$ cat config.mk
export PLATFORM = ihp-sg13g2
export DESIGN_NAME = sbc32_serial
export DESIGN_NICKNAME = d
export VERILOG_FILES = /design/src/rtl/sbc32_pkg.sv /design/src/rtl/sbc_slice.sv /design/src/rtl/sbc32_serial.sv
export SDC_FILE = /design/constraint.sdc
export NUM_CORES = 1
export LEC_CHECK = 0
export CAP_MARGIN = 40
export CELL_PAD_IN_SITES_DETAIL_PLACEMENT = 0
export CELL_PAD_IN_SITES_GLOBAL_PLACEMENT = 1
export CORE_ASPECT_RATIO = 0.8
export CORE_MARGIN = 24
export CORE_UTILIZATION = 45
export CTS_BUF_LIST = sg13g2_buf_16
export DETAILED_ROUTE_END_ITERATION = 6
export DONT_BUFFER_PORTS = 1
export GPL_ROUTABILITY_DRIVEN = 0
export GPL_TIMING_DRIVEN = 0
export MAX_ROUTING_LAYER = Metal4
export PLACE_DENSITY = 0.84
export SETUP_SLACK_MARGIN = 0.02
export SYNTH_ARGS = -nofsm -noshare
export SYNTH_HDL_FRONTEND = slang
export SYNTH_SLANG_ARGS = --single-unit
$ cat constraint.sdc
create_clock -name clk -period 1.7 [get_ports clk]
set_clock_uncertainty 0.2 [all_clocks]
set_input_delay 0.085 -clock clk [delete_from_list [all_inputs] [get_ports clk]]
set_output_delay 0.085 -clock clk [all_outputs]
set_load 0.1 [all_outputs]
$ cat src/rtl/sbc32_pkg.sv
// rtl/sbc32_pkg.sv - shared types and sizing helpers for the serial subtract-with-borrow unit
// Contents: state_t (S_IDLE, S_RUN, S_DONE), CHUNK_DEFAULT, nchunk_of(), kw_of().
package sbc32_pkg;

  typedef enum logic [1:0] {
    S_IDLE = 2'd0,
    S_RUN  = 2'd1,
    S_DONE = 2'd2
  } state_t;

  localparam int CHUNK_DEFAULT = 8;

  // Number of slices needed to cover the 32-bit operand.
  function automatic int nchunk_of(input int chunk);
    return 32 / chunk;
  endfunction

  // Slice-index width; a single-slice build still needs a 1-bit index.
  function automatic int kw_of(input int chunk);
    return (32 / chunk > 1) ? $clog2(32 / chunk) : 1;
  endfunction

  localparam int NCHUNK_DEFAULT = nchunk_of(CHUNK_DEFAULT);
  localparam int KW_DEFAULT     = kw_of(CHUNK_DEFAULT);

endpackage

$ cat src/rtl/sbc_slice.sv
// rtl/sbc_slice.sv - combinational W-bit subtract-with-borrow slice
// Ports: a, b (W-bit operands), bin (borrow in) -> r (W-bit difference),
//        bout (borrow out of the MSB), msb_bin (borrow into the MSB, for overflow).
module sbc_slice #(
  parameter int W = 8
) (
  input  logic [W-1:0] a,
  input  logic [W-1:0] b,
  input  logic         bin,
  output logic [W-1:0] r,
  output logic         bout,
  output logic         msb_bin
);

  // One extra bit on top catches the borrow out of the slice.
  logic [W:0] full;
  assign full = {1'b0, a} - {1'b0, b} - {{W{1'b0}}, bin};
  assign r    = full[W-1:0];
  assign bout = full[W];

  // Borrow into the MSB comes from subtracting only the bits below it.
  generate
    if (W == 1) begin : g_one
      assign msb_bin = bin;
    end else begin : g_lo
      logic [W-1:0] lo;
      assign lo      = {1'b0, a[W-2:0]} - {1'b0, b[W-2:0]} - {{(W-1){1'b0}}, bin};
      assign msb_bin = lo[W-1];
    end
  endgenerate

endmodule

$ cat src/rtl/sbc32_serial.sv
// rtl/sbc32_serial.sv - multi-cycle 32-bit subtract-with-borrow, one CHUNK-bit slice per clock
// Ports: clk, rst (sync, active high), start, A, B, Bin -> busy, done (1-cycle pulse),
//        D[32:0] = {borrow_out, difference}, zero, neg, ovf.
// Build option: define SBC32_FLAGS_EN to compute zero/neg/ovf; otherwise they are tied to 0.
module sbc32_serial
  import sbc32_pkg::*;
#(
  parameter int CHUNK = CHUNK_DEFAULT
) (
  input  logic        clk,
  input  logic        rst,
  input  logic        start,
  input  logic [31:0] A,
  input  logic [31:0] B,
  input  logic        Bin,
  output logic        busy,
  output logic        done,
  output logic [32:0] D,
  output logic        zero,
  output logic        neg,
  output logic        ovf
);

  localparam int NCHUNK = nchunk_of(CHUNK);
  localparam int KW     = kw_of(CHUNK);

  state_t        state, state_nx;
  logic [31:0]   a_q, b_q;
  logic          borrow_q;
  logic [KW-1:0] k_q;
  logic [32:0]   d_q;

  logic [CHUNK-1:0] a_sl, b_sl, r;
  logic             bout;
  logic             last;
  logic             accept;
  logic [31:0]      d_lo_nx;

  // Slice muxes and the difference word with the current slice merged in.
  always_comb begin
    a_sl    = '0;
    b_sl    = '0;
    d_lo_nx = d_q[31:0];
    for (int i = 0; i < NCHUNK; i++) begin
      if (k_q == KW'(i)) begin
        a_sl                   = a_q[i*CHUNK +: CHUNK];
        b_sl                   = b_q[i*CHUNK +: CHUNK];
        d_lo_nx[i*CHUNK +: CHUNK] = r;
      end
    end
  end

  assign last   = (k_q == KW'(NCHUNK - 1));
  assign accept = start && ((state == S_IDLE) || (state == S_DONE));

`ifdef SBC32_FLAGS_EN
  logic msb_bin;
`else
  logic unused_msb_bin;
`endif

  sbc_slice #(.W(CHUNK)) u_slice (
    .a       (a_sl),
    .b       (b_sl),
    .bin     (borrow_q),
    .r       (r),
    .bout    (bout),
`ifdef SBC32_FLAGS_EN
    .msb_bin (msb_bin)
`else
    .msb_bin (unused_msb_bin)
`endif
  );

  always_comb begin
    state_nx = state;
    busy     = 1'b0;
    done     = 1'b0;
    case (state)
      S_IDLE: if (start) state_nx = S_RUN;
      S_RUN: begin
        busy = 1'b1;
        if (last) state_nx = S_DONE;
      end
      S_DONE: begin
        done     = 1'b1;
        state_nx = start ? S_RUN : S_IDLE;
      end
      default: state_nx = S_IDLE;
    endcase
  end

  always_ff @(posedge clk) begin
    if (rst) begin
      state    <= S_IDLE;
      a_q      <= '0;
      b_q      <= '0;
      borrow_q <= 1'b0;
      k_q      <= '0;
      d_q      <= '0;
    end else begin
      state <= state_nx;
      if (accept) begin
        a_q       <= A;
        b_q       <= B;
        borrow_q  <= Bin;
        k_q       <= '0;
        d_q[31:0] <= '0;
      end else if (state == S_RUN) begin
        d_q[31:0] <= d_lo_nx;
        borrow_q  <= bout;
        k_q       <= k_q + KW'(1);
        if (last) d_q[32] <= bout;
      end
    end
  end

  assign D = d_q;

`ifdef SBC32_FLAGS_EN
  logic zero_q, neg_q, ovf_q;

  // Flags are taken from the completed word on the edge that enters DONE.
  always_ff @(posedge clk) begin
    if (rst) begin
      zero_q <= 1'b0;
      neg_q  <= 1'b0;
      ovf_q  <= 1'b0;
    end else if ((state == S_RUN) && last) begin
      zero_q <= (d_lo_nx == 32'd0);
      neg_q  <= d_lo_nx[31];
      ovf_q  <= msb_bin ^ bout;
    end
  end

  assign zero = zero_q;
  assign neg  = neg_q;
  assign ovf  = ovf_q;
`else
  assign zero = 1'b0;
  assign neg  = 1'b0;
  assign ovf  = 1'b0;
`endif

endmodule

==> impl_results.md, run 1 <==
- Status: finished with violations
- Violated checks: max-fanout violations, negative setup slack
- Die area: 36300 um^2
- Worst hold-check path type: in -> reg
- Starting density of the core: 46.1%
- Slew @ Worst Pin: 0.870 ns
- Critical Path RT: 1.60 ns
- Worst skew pair latency: 0.22 ns
- Sequential share of the synthesized area: 54.7%
- Total power: 6.49 mW
- Crit path DAT: 1.81 ns
- Drt drc: 0
- Setup slack after layout: -0.212 ns
- Synth Warn #: 1
- I/O pins: 106
- GRT Metal3 Usage: 12.9%
- Layout cell share with drive strength beyond 1: 13.0%
- Total global routing overflow: 0
- Core outline area: 19800 um^2
- # port buffers: 0
- Synth unique cells: 31
- Placed inst area: 10100 um^2
- Tcrit/Tclk final: 112%
- Placed cell count: 657
- Hold_ws: 0.0528 ns
- Clock transition at path regs: 0.03 ns
- Final core utilization: 64.1%
- Clock sink total: 102
- Gr busiest metal: Metal2
- Num CTS Buffers: 17
- Final non-filler cell total: 793
- Vias in the first global route: 4625
- Max-fanout violation count: 1
- Metal4 Usage GRT: 0%
- WL/cell: 28.3 um
- Pleak: 531 nW
- First DRT Iteration DRCs: 213
- Row Count: 33
- Vias per cell: 5.63
- Clock power frac: 33.6%
- Initial antenna violation count: 0
- Final HPWL DP: 17000 um
- First-pass GRT wire length: 33600 um
- CP max FO: 8
- Worst setup SP type: flip-flop
- Count of final setup violators: 26
- Switch share: 19.4%
- Mapped cell area: 9130 um^2
- P_sw: 1.26 mW
- Max Freq: 0.523 GHz
- FF+latch count, synth: 102
- Max-slew violation count: 0
- Commonest cells in the netlist: nand2_1 (143), a21oi_1 (104), dfrbpq_1 (102)
- Root buffer cell: buf_16
- Crit end category: flip-flop
- Final Hold Violating Endpoints: 0
- Cell area after layout: 12700 um^2
- Max Buffers Root-to-Sink: 2
- Final nets: 853
- Count leader, synth: nand2_1
- RSZ-0062 raised after global routing: true
- ANT cells: 0
- Avg Inst Size Synth: 17.4 um^2
- Max-cap violations: 0
- WL final: 22400 um
- Internal power: 5.23 mW
- H-Tree Depth: 4
- CTS tree: done
- Top cell type's share of synthesized area: 54.7%
- Yosys top cell by area: dfrbpq_1
- Taps Inserted: 0
- PD cells: 511 nW/um^2
- VDD IR-drop max: 0.0220 V
- Minimum clock period: 1.91 ns
- Via count: 4464
- Slew headroom: 65.3%
- Die Height: 175 um
- WS Path Type: reg -> reg
- Drt pass-1 iters: 4
- Post-Synthesis Cells: 524
- Antenna-violating nets left: 0
- GRT Overall Usage: 11.4%
- Die Span X: 207 um
- Grt Metal2 use: 21.1%
- Logic pwr share: 12.7%
- Top cells by area, synth: dfrbpq_1 (55%), nand2_1 (11%), a21oi_1 (10%)
- Largest net degree at the start of global routing: 17
- Sequential power share: 53.7%
- Dominant synthesized flop cell: dfrbpq_1
- Synth-to-Final Area Change: 39.3%
[cells by family after synthesis]
| family | share of synthesized area [%] |
|---|---|
| multiplexers | 6.88 |
| XOR/XNOR | 2.07 |
| AO/OA/AOI/OAI | 14.0 |
| flip-flops | 54.7 |
| AND/OR/NAND/NOR | 17.5 |
| buffers and inverters | 4.67 |
| other | 0.159 |
[area by class of cell]
| type | instances | area, um^2 |
|---|---|---|
| fillers | 987 | 7110 |
| flip-flops and latches | 102 | 5000 |
| multi-input cells | 373 | 3910 |
| repair buffers | 140 | 1810 |
| clock buffers | 17 | 771 |
| tie cells | 105 | 762 |
| plain buffers | 37 | 339 |
| inverters | 9 | 58.1 |
| clock inverters | 10 | 54.4 |
[through the flow]
step	setup slack [ns]	setup TNS [ns]
after floorplan	-0.0145	-0.0582
after global placement	-0.380	-7.00
after detailed placement	-1.01	-25.00
after CTS	-0.210	-3.05
after global routing	-0.284	-6.00
final	-0.212	-3.57
[flip-flops by register name, summed over array words and instances (netlist names)]
name,cells
k_q,2
state,2
b_q,32
a_q,32
borrow_q,1
D,33
[worst paths after layout]
path	slack, ns	from	depth (start not counted)	to
setup / recovery	-0.21	k_q[0]	11	D[31]
hold / removal	0.05	rst	3	D[31]
setup reg to reg	-0.21	k_q[0]	11	D[31]
hold reg to reg	0.10	a_q[23]	2	a_q[23]
[layer usage]
metal	share of wire [%]	vias to the layer above	wire length [um]
Metal3	43	105	9740
Metal5	0	-	0
Metal2	54	2057	12000
Metal4	2.9	0	649
Metal1	-	2302	-
[layout by cell type, fill, tap and decap left out]
cell type / n
nand2_1: 138
tiehi: 102
dfrbpq_1: 100
a21oi_1: 78
buf_1: 75
dlygate4sd3_1: 67
o21ai_1: 27
a21oi_2: 26
buf_2: 21
buf_16: 20
inv_1: 16
mux4_1: 16
nor2b_1: 13
nor2_1: 13
xnor2_1: 11
nand2b_1: 10
buf_4: 8
nand2_2: 5
nor2_2: 5
nand2b_2: 4
a221oi_1: 4
nor2b_2: 3
buf_8: 3
and2_1: 3
nor3_2: 3
or2_1: 3
tielo: 3
inv_2: 2
or3_1: 2
xor2_1: 2
a22oi_1: 2
dfrbpq_2: 2
inv_4: 1
nand3_1: 1
a21o_1: 1
mux2_1: 1
or4_1: 1
nand3b_1: 1
[critical path, stage by stage, from the launching register on]
cell and delay, ns:
dfrbpq_2 0.24, buf_16 0.10, buf_16 0.08, buf_8 0.08, buf_16 0.08, mux4_1 0.26, xnor2_1 0.18, a21oi_1 0.07
mux2_1 0.13, a221oi_1 0.15, buf_2 0.15, a21oi_1 0.07
[power groups by stage]
stage,Sequential [mW],Clock (mW),Combinational (mW)
2_1_floorplan,3.49,0,0.420
3_3_place_gp,3.51,0,0.527
3_5_place_dp,3.51,0,0.564
4_1_cts,3.49,2.21,0.780
5_1_grt,3.49,2.29,0.893
6_report,3.49,2.18,0.824
[timing repair]
| item | 4_1_cts | 5_1_grt |
|---|---|---|
| setup buffers | 45 | 10 |
| hold buffers | 66 | 1 |
| hold endpoints to repair | 66 | 1 |
| pin swaps | 22 | 17 |
| gates resized for setup | 55 | 28 |
| endpoints found under the setup margin | 38 | 84 |
No activity file was read; power rests on OpenSTA's default activity.
==> run 2: changes to the inputs <==
==> constraint.sdc (replaced) <==
create_clock -name clk -period 1.7 [get_ports clk]
set_clock_uncertainty 0.2 [all_clocks]
set_input_delay 0.17 -clock clk [delete_from_list [all_inputs] [get_ports clk]]
set_output_delay 0.17 -clock clk [all_outputs]
set_load 0.1 [all_outputs]
==> impl_results.md, run 2 (same netlist as run 1, synthesis figures left out) <==
- Status: finished with violations
- Violated checks: max-fanout violations, negative setup slack
- Antenna-violating nets left: 0 (unchanged)
- Max-slew violation count: 0 (unchanged)
- Logic pwr share: 12.6% (about the same)
- Final HPWL DP: 17000 um (unchanged)
- WL/cell: 28.3 um (about the same)
- GRT Overall Usage: 11.4% (-0.015 points)
- R2R Setup Slk: -0.21 ns (about the same)
- Die Span X: 207 um (unchanged)
- Drt pass-1 iters: 4 (unchanged)
- Crit end category: flip-flop
- VDD IR-drop max: 0.0221 V (+0.26%)
- Die Height: 175 um (unchanged)
- Row Count: 33 (unchanged)
- Crit path cell chain: buf_16 > buf_16 > buf_8 > buf_16 > mux4_1 > xnor2_1 > a21oi_1 > mux2_1 > a221oi_1 > buf_2 > a21oi_1
- PD cells: 512 nW/um^2 (+0.24%)
- CP endpoint: D[31]
- Clock sink total: 102 (unchanged)
- Reg2Reg Depth: 11 (unchanged)
- Final core utilization: 64.0% (-0.17 points)
- Layout cell share with drive strength beyond 1: 12.9% (-0.094 points)
- Max Buffers Root-to-Sink: 2 (unchanged)
- CP dominant cell by count: buf_16
- Count of final setup violators: 26 (unchanged)
- Pleak: 532 nW (+0.28%)
- Clock power frac: 33.6% (about the same)
- Initial antenna violation count: 0 (unchanged)
- P_sw: 1.26 mW (about the same)
- Taps Inserted: 0 (unchanged)
- Critical Path RT: 1.60 ns (about the same)
- Cell area after layout: 12700 um^2 (-0.27%)
- Slew @ Worst Pin: 0.869 ns (-0.00119 ns)
- CP bufs+invs: 5 (unchanged)
- Root buffer cell: buf_16
- Worst setup SP type: flip-flop
- WS Path Type: reg -> reg
- Slew headroom: 65.4% (about the same)
- Worst stage delay on the critical path: 0.27 ns (about the same)
- Highest-count cells in the layout ignoring fill and taps: nand2_1 (138), tiehi (102), dfrbpq_1 (100), a21oi_1 (78), buf_1 (76)
- Num CTS Buffers: 17 (unchanged)
- Max reg flops: 33 (unchanged)
- Setup slack after layout: -0.214 ns (-0.00164 ns)
- Via count: 4459 (-0.11%)
- Worst skew pair latency: 0.22 ns (about the same)
- Placed inst area: 10100 um^2 (unchanged)
- I/O pins: 106 (unchanged)
- Critical path depth: 11 (unchanged)
- Critical path's slowest cell: mux4_1
- Max-fanout violation count: 1 (unchanged)
- Final nets: 851 (-0.23%)
- Worst hold-check path type: in -> reg
- Synth-to-Final Area Change: 38.9%
- Reg-to-Reg End: D[31]
- Crit. Startpoint: k_q[0]
- CTS tree: done
- Clock transition at path regs: 0.03 ns (about the same)
- First DRT Iteration DRCs: 205 (-3.8%)
- Crit path DAT: 1.81 ns (about the same)
- Die area: 36300 um^2 (unchanged)
- Tcrit/Tclk final: 113% (about the same)
- # port buffers: 0 (unchanged)
- CP max FO: 8 (unchanged)
- First-pass GRT wire length: 33600 um (-0.11%)
- Starting density of the core: 46.1% (unchanged)
- Internal power: 5.23 mW (about the same)
- Filler cell count: 988 (+0.10%)
- RSZ-0062 raised after global routing: true
- Final Hold Violating Endpoints: 0 (unchanged)
- Vias per cell: 5.64 (+0.14%)
- Total global routing overflow: 0 (unchanged)
- WL final: 22400 um (-0.27%)
- Most common cell after layout, fill and taps aside: nand2_1
- Drt drc: 0 (unchanged)
- Hold_ws: 0.0886 ns (+0.0358 ns)
- Minimum clock period: 1.91 ns (+0.00164 ns)
- ANT cells: 0 (unchanged)
- Max Freq: 0.523 GHz (about the same)
- CP delay by family, top: buffers and inverters
- Vias in the first global route: 4622 (-0.065%)
- Worst r2r src: k_q[0]
- Core outline area: 19800 um^2 (unchanged)
- Switch share: 19.4% (about the same)
- H-Tree Depth: 4 (unchanged)
- Largest net degree at the start of global routing: 17 (unchanged)
- Sequential power share: 53.7% (about the same)
- Max-cap violations: 0 (unchanged)
==> run 2: final cells by class <==
class | instances | area (um^2) | share of cell area, %
Timing Repair Buffer | 138 | 1780 | 14.0
Multi-Input combinational cell | 373 | 3910 | 30.9
Buffer | 37 | 337 | 2.66
Clock inverter | 10 | 54.4 | 0.429
Clock buffer | 17 | 771 | 6.08
Sequential cell | 102 | 5000 | 39.4
Tie cell | 105 | 762 | 6.01
Inverter | 9 | 58.1 | 0.458
==> run 2: worst register-to-register path, stage by stage (launching register included) <==
cell,delay (ns)
dfrbpq_2,0.24
buf_16,0.10
buf_16,0.08
buf_8,0.08
buf_16,0.08
mux4_1,0.27
xnor2_1,0.19
a21oi_1,0.07
mux2_1,0.13
a221oi_1,0.15
buf_2,0.15
a21oi_1,0.07
==> run 2: how the worst min path moves through the flow <==
stage	from	to	slack [ns]	cells past startpoint
final	start	borrow_q	0.09	4
after global routing	start	borrow_q	0.07	4
after CTS	start	state[0]	0.08	4
after detailed placement	A[23]	a_q[23]	0.08	2
after global placement	B[9]	b_q[9]	0.08	2
after floorplan	A[0]	a_q[0]	0.08	2
==> run 2: power by group through the flow <==
stage | sequential [mW] | combinational, mW | clock, mW
final | 3.49 | 0.820 | 2.18
after CTS | 3.49 | 0.779 | 2.21
after global routing | 3.49 | 0.889 | 2.29
after floorplan | 3.49 | 0.420 | 0
after global placement | 3.51 | 0.527 | 0
after detailed placement | 3.51 | 0.564 | 0
==> run 2: what timing repair did <==
item                                    CTS  global route
hold buffers                             65             0
setup buffers                            45            10
pin swaps                                22            17
resized for setup                        55            27
endpoints found under the setup margin   38            84
hold endpoints to repair                 65             0
==> run 2: per-layer routing <==
| layer | vias to the layer above | wire, um | track usage, % | share of wire [%] |
|---|---|---|---|---|
| Metal5 | - | 0 | - | 0 |
| Metal4 | 0 | 512 | 0 | 2.3 |
| Metal1 | 2297 | - | - | - |
| Metal3 | 104 | 9750 | 12.9 | 44 |
| Metal2 | 2058 | 12100 | 21.0 | 54 |
==> run 2: per-stage QoR <==
step / std cells / TNS, ns / worst slack [ns] / total power, mW
finish: 791 / -3.49 / -0.214 / 6.49
global route: 791 / -6.00 / -0.284 / 6.67
floorplan: 627 / -0.0582 / -0.0145 / 3.91
global placement: 627 / -7.00 / -0.380 / 4.04
detailed placement: 657 / -25.00 / -1.01 / 4.08
CTS: 784 / -3.05 / -0.210 / 6.48
==> run 3: changes to the inputs <==
--- a/config.mk
+++ b/config.mk
@@ -19,6 +19,7 @@
 export MAX_ROUTING_LAYER = Metal4
 export PLACE_DENSITY = 0.84
 export SETUP_SLACK_MARGIN = 0.02
+export SKIP_LAST_GASP = 1
 export SYNTH_ARGS = -nofsm -noshare
 export SYNTH_HDL_FRONTEND = slang
 export SYNTH_SLANG_ARGS = --single-unit
==> impl_results.md, run 3 (same netlist as run 1, synthesis figures left out) <==
- Status: finished with violations
- Violated checks: max-fanout violations, negative setup slack
- Pleak: 532 nW (about the same)
- Taps Inserted: 0 (unchanged)
- Logic pwr share: 12.6% (about the same)
- Die area: 36300 um^2 (unchanged)
- Filler cell count: 987 (-0.10%)
- Sequential power share: 53.7% (about the same)
- Final HPWL DP: 17000 um (unchanged)
- Worst setup SP type: flip-flop
- Max reg flops: 33 (unchanged)
- P_sw: 1.26 mW (-0.15%)
- Initial antenna violation count: 0 (unchanged)
- Crit path DAT: 1.82 ns (about the same)
- Num CTS Buffers: 17 (unchanged)
- Worst skew pair latency: 0.22 ns (about the same)
- PD cells: 512 nW/um^2 (about the same)
- First DRT Iteration DRCs: 223 (+8.8%)
- Max Buffers Root-to-Sink: 2 (unchanged)
- Internal power: 5.23 mW (about the same)
- Via count: 4473 (+0.31%)
- GRT Overall Usage: 11.4% (about the same)
- Die Span X: 207 um (unchanged)
- RSZ-0062 raised after global routing: true
- Drt drc: 0 (unchanged)
- Most common cell after layout, fill and taps aside: nand2_1
- Placed inst area: 10100 um^2 (unchanged)
- H-Tree Depth: 4 (unchanged)
- Switch share: 19.4% (-0.023 points)
- Final core utilization: 64.0% (about the same)
- ANT cells: 0 (unchanged)
- Highest-count cells in the layout ignoring fill and taps: nand2_1 (138), tiehi (102), dfrbpq_1 (100), a21oi_1 (78), buf_1 (75)
- # port buffers: 0 (unchanged)
- Final Hold Violating Endpoints: 0 (unchanged)
- Setup slack after layout: -0.218 ns (-0.00430 ns)
- Layout cell share with drive strength beyond 1: 13.0% (+0.13 points)
- Vias per cell: 5.65 (+0.31%)
- Starting density of the core: 46.1% (unchanged)
- VDD IR-drop max: 0.0221 V (-0.11%)
- Max-slew violation count: 0 (unchanged)
- CTS tree: done
- I/O pins: 106 (unchanged)
- Final nets: 851 (unchanged)
- Hold_ws: 0.0869 ns (-0.00168 ns)
- Max Freq: 0.521 GHz (-0.22%)
- Count of final setup violators: 26 (unchanged)
- Worst hold-check path type: in -> reg
- Slew @ Worst Pin: 0.894 ns (+0.0249 ns)
- Cell area after layout: 12700 um^2 (about the same)
- WL final: 22300 um (about the same)
- Max-cap violations: 0 (unchanged)
- WL/cell: 28.3 um (about the same)
- Clock power frac: 33.6% (about the same)
- Final non-filler cell total: 791 (unchanged)
- Root buffer cell: buf_16
- Crit end category: flip-flop
- WS Path Type: reg -> reg
- Largest net degree at the start of global routing: 17 (unchanged)
- Row Count: 33 (unchanged)
- Max-fanout violation count: 1 (unchanged)
- Slew headroom: 64.4% (-0.99 points)
- Drt pass-1 iters: 4 (unchanged)
- Core outline area: 19800 um^2 (unchanged)
- Vias in the first global route: 4624 (+0.043%)
- Total global routing overflow: 0 (unchanged)
- Minimum clock period: 1.92 ns (+0.00430 ns)
- Antenna-violating nets left: 0 (unchanged)
- Tcrit/Tclk final: 113% (+0.25 points)
- Clock sink total: 102 (unchanged)
- CP max FO: 8 (unchanged)
- Die Height: 175 um (unchanged)
- Critical Path RT: 1.60 ns (about the same)
- Placed cell count: 657 (unchanged)
- First-pass GRT wire length: 33600 um (about the same)
- Synth-to-Final Area Change: 38.9% (about the same)
- Clock transition at path regs: 0.03 ns (about the same)
==> run 3: cell count changes in the layout (fill, tap and decap cells not counted) <==
cell / before / now
buf_1: 76 / 75
buf_2: 20 / 21
==> run 3: path summary, 6_finish.rpt <==
| kind | cells after the start | slack, ns | to | start |
|---|---|---|---|---|
| worst min register to register | 2 | 0.10 | a_q[23] | a_q[23] |
| worst max register to register | 11 | -0.22 | D[31] | k_q[0] |
| worst max-delay path | 11 | -0.22 | D[31] | k_q[0] |
| worst min-delay path | 4 | 0.09 | borrow_q | start |
==> run 3: power by group through the flow <==
stage	Clock, mW	Combinational [mW]	Sequential, mW
final	2.18	0.821	3.49
after global routing	2.29	0.889	3.49
after floorplan	0	0.420	3.49
after CTS	2.21	0.779	3.49
after detailed placement	0	0.564	3.51
after global placement	0	0.527	3.51
==> run 3: through the flow <==
step           TNS (ns)  worst slack [ns]  total power, mW
3_5_place_dp     -25.00             -1.01             4.08
6_report          -3.49            -0.218             6.49
2_1_floorplan   -0.0582           -0.0145             3.91
4_1_cts           -3.11            -0.210             6.48
3_3_place_gp      -7.00            -0.380             4.04
5_1_grt           -5.96            -0.284             6.67
==> run 3: area by class of cell <==
cell class	count	area, um^2	area share, %
buffer	37	339	2.68
clock buffer	17	771	6.08
clock inverter	10	54.4	0.429
inverter	9	58.1	0.458
multi-input combinational	373	3910	30.9
tie	105	762	6.01
sequential	102	5000	39.4
timing repair buffer	138	1780	14.0
==> run 3: critical path: stages (launching register included) <==
cell,delay [ns]
dfrbpq_2,0.24
buf_16,0.10
buf_16,0.08
buf_8,0.08
buf_16,0.08
mux4_1,0.27
xnor2_1,0.19
a21oi_1,0.07
mux2_1,0.13
a221oi_1,0.15
buf_2,0.15
a21oi_1,0.07
==> run 3: repair_timing <==
action | 4_1_cts | 5_1_grt
setup endpoints to repair | 38 | 84
endpoints found under the hold margin | 65 | 0
cloned | 0 | 0
setup buffers | 45 | 10
resized for setup | 54 | 29
pin swaps | 21 | 13
hold buffers | 65 | 0
==> run 3: routing by layer <==
layer	vias to the layer above	track usage, %	routed length [um]
Metal1	2298	-	-
Metal2	2058	21.1	12000
Metal3	117	12.8	9710
Metal4	0	0	622
Metal5	-	-	0
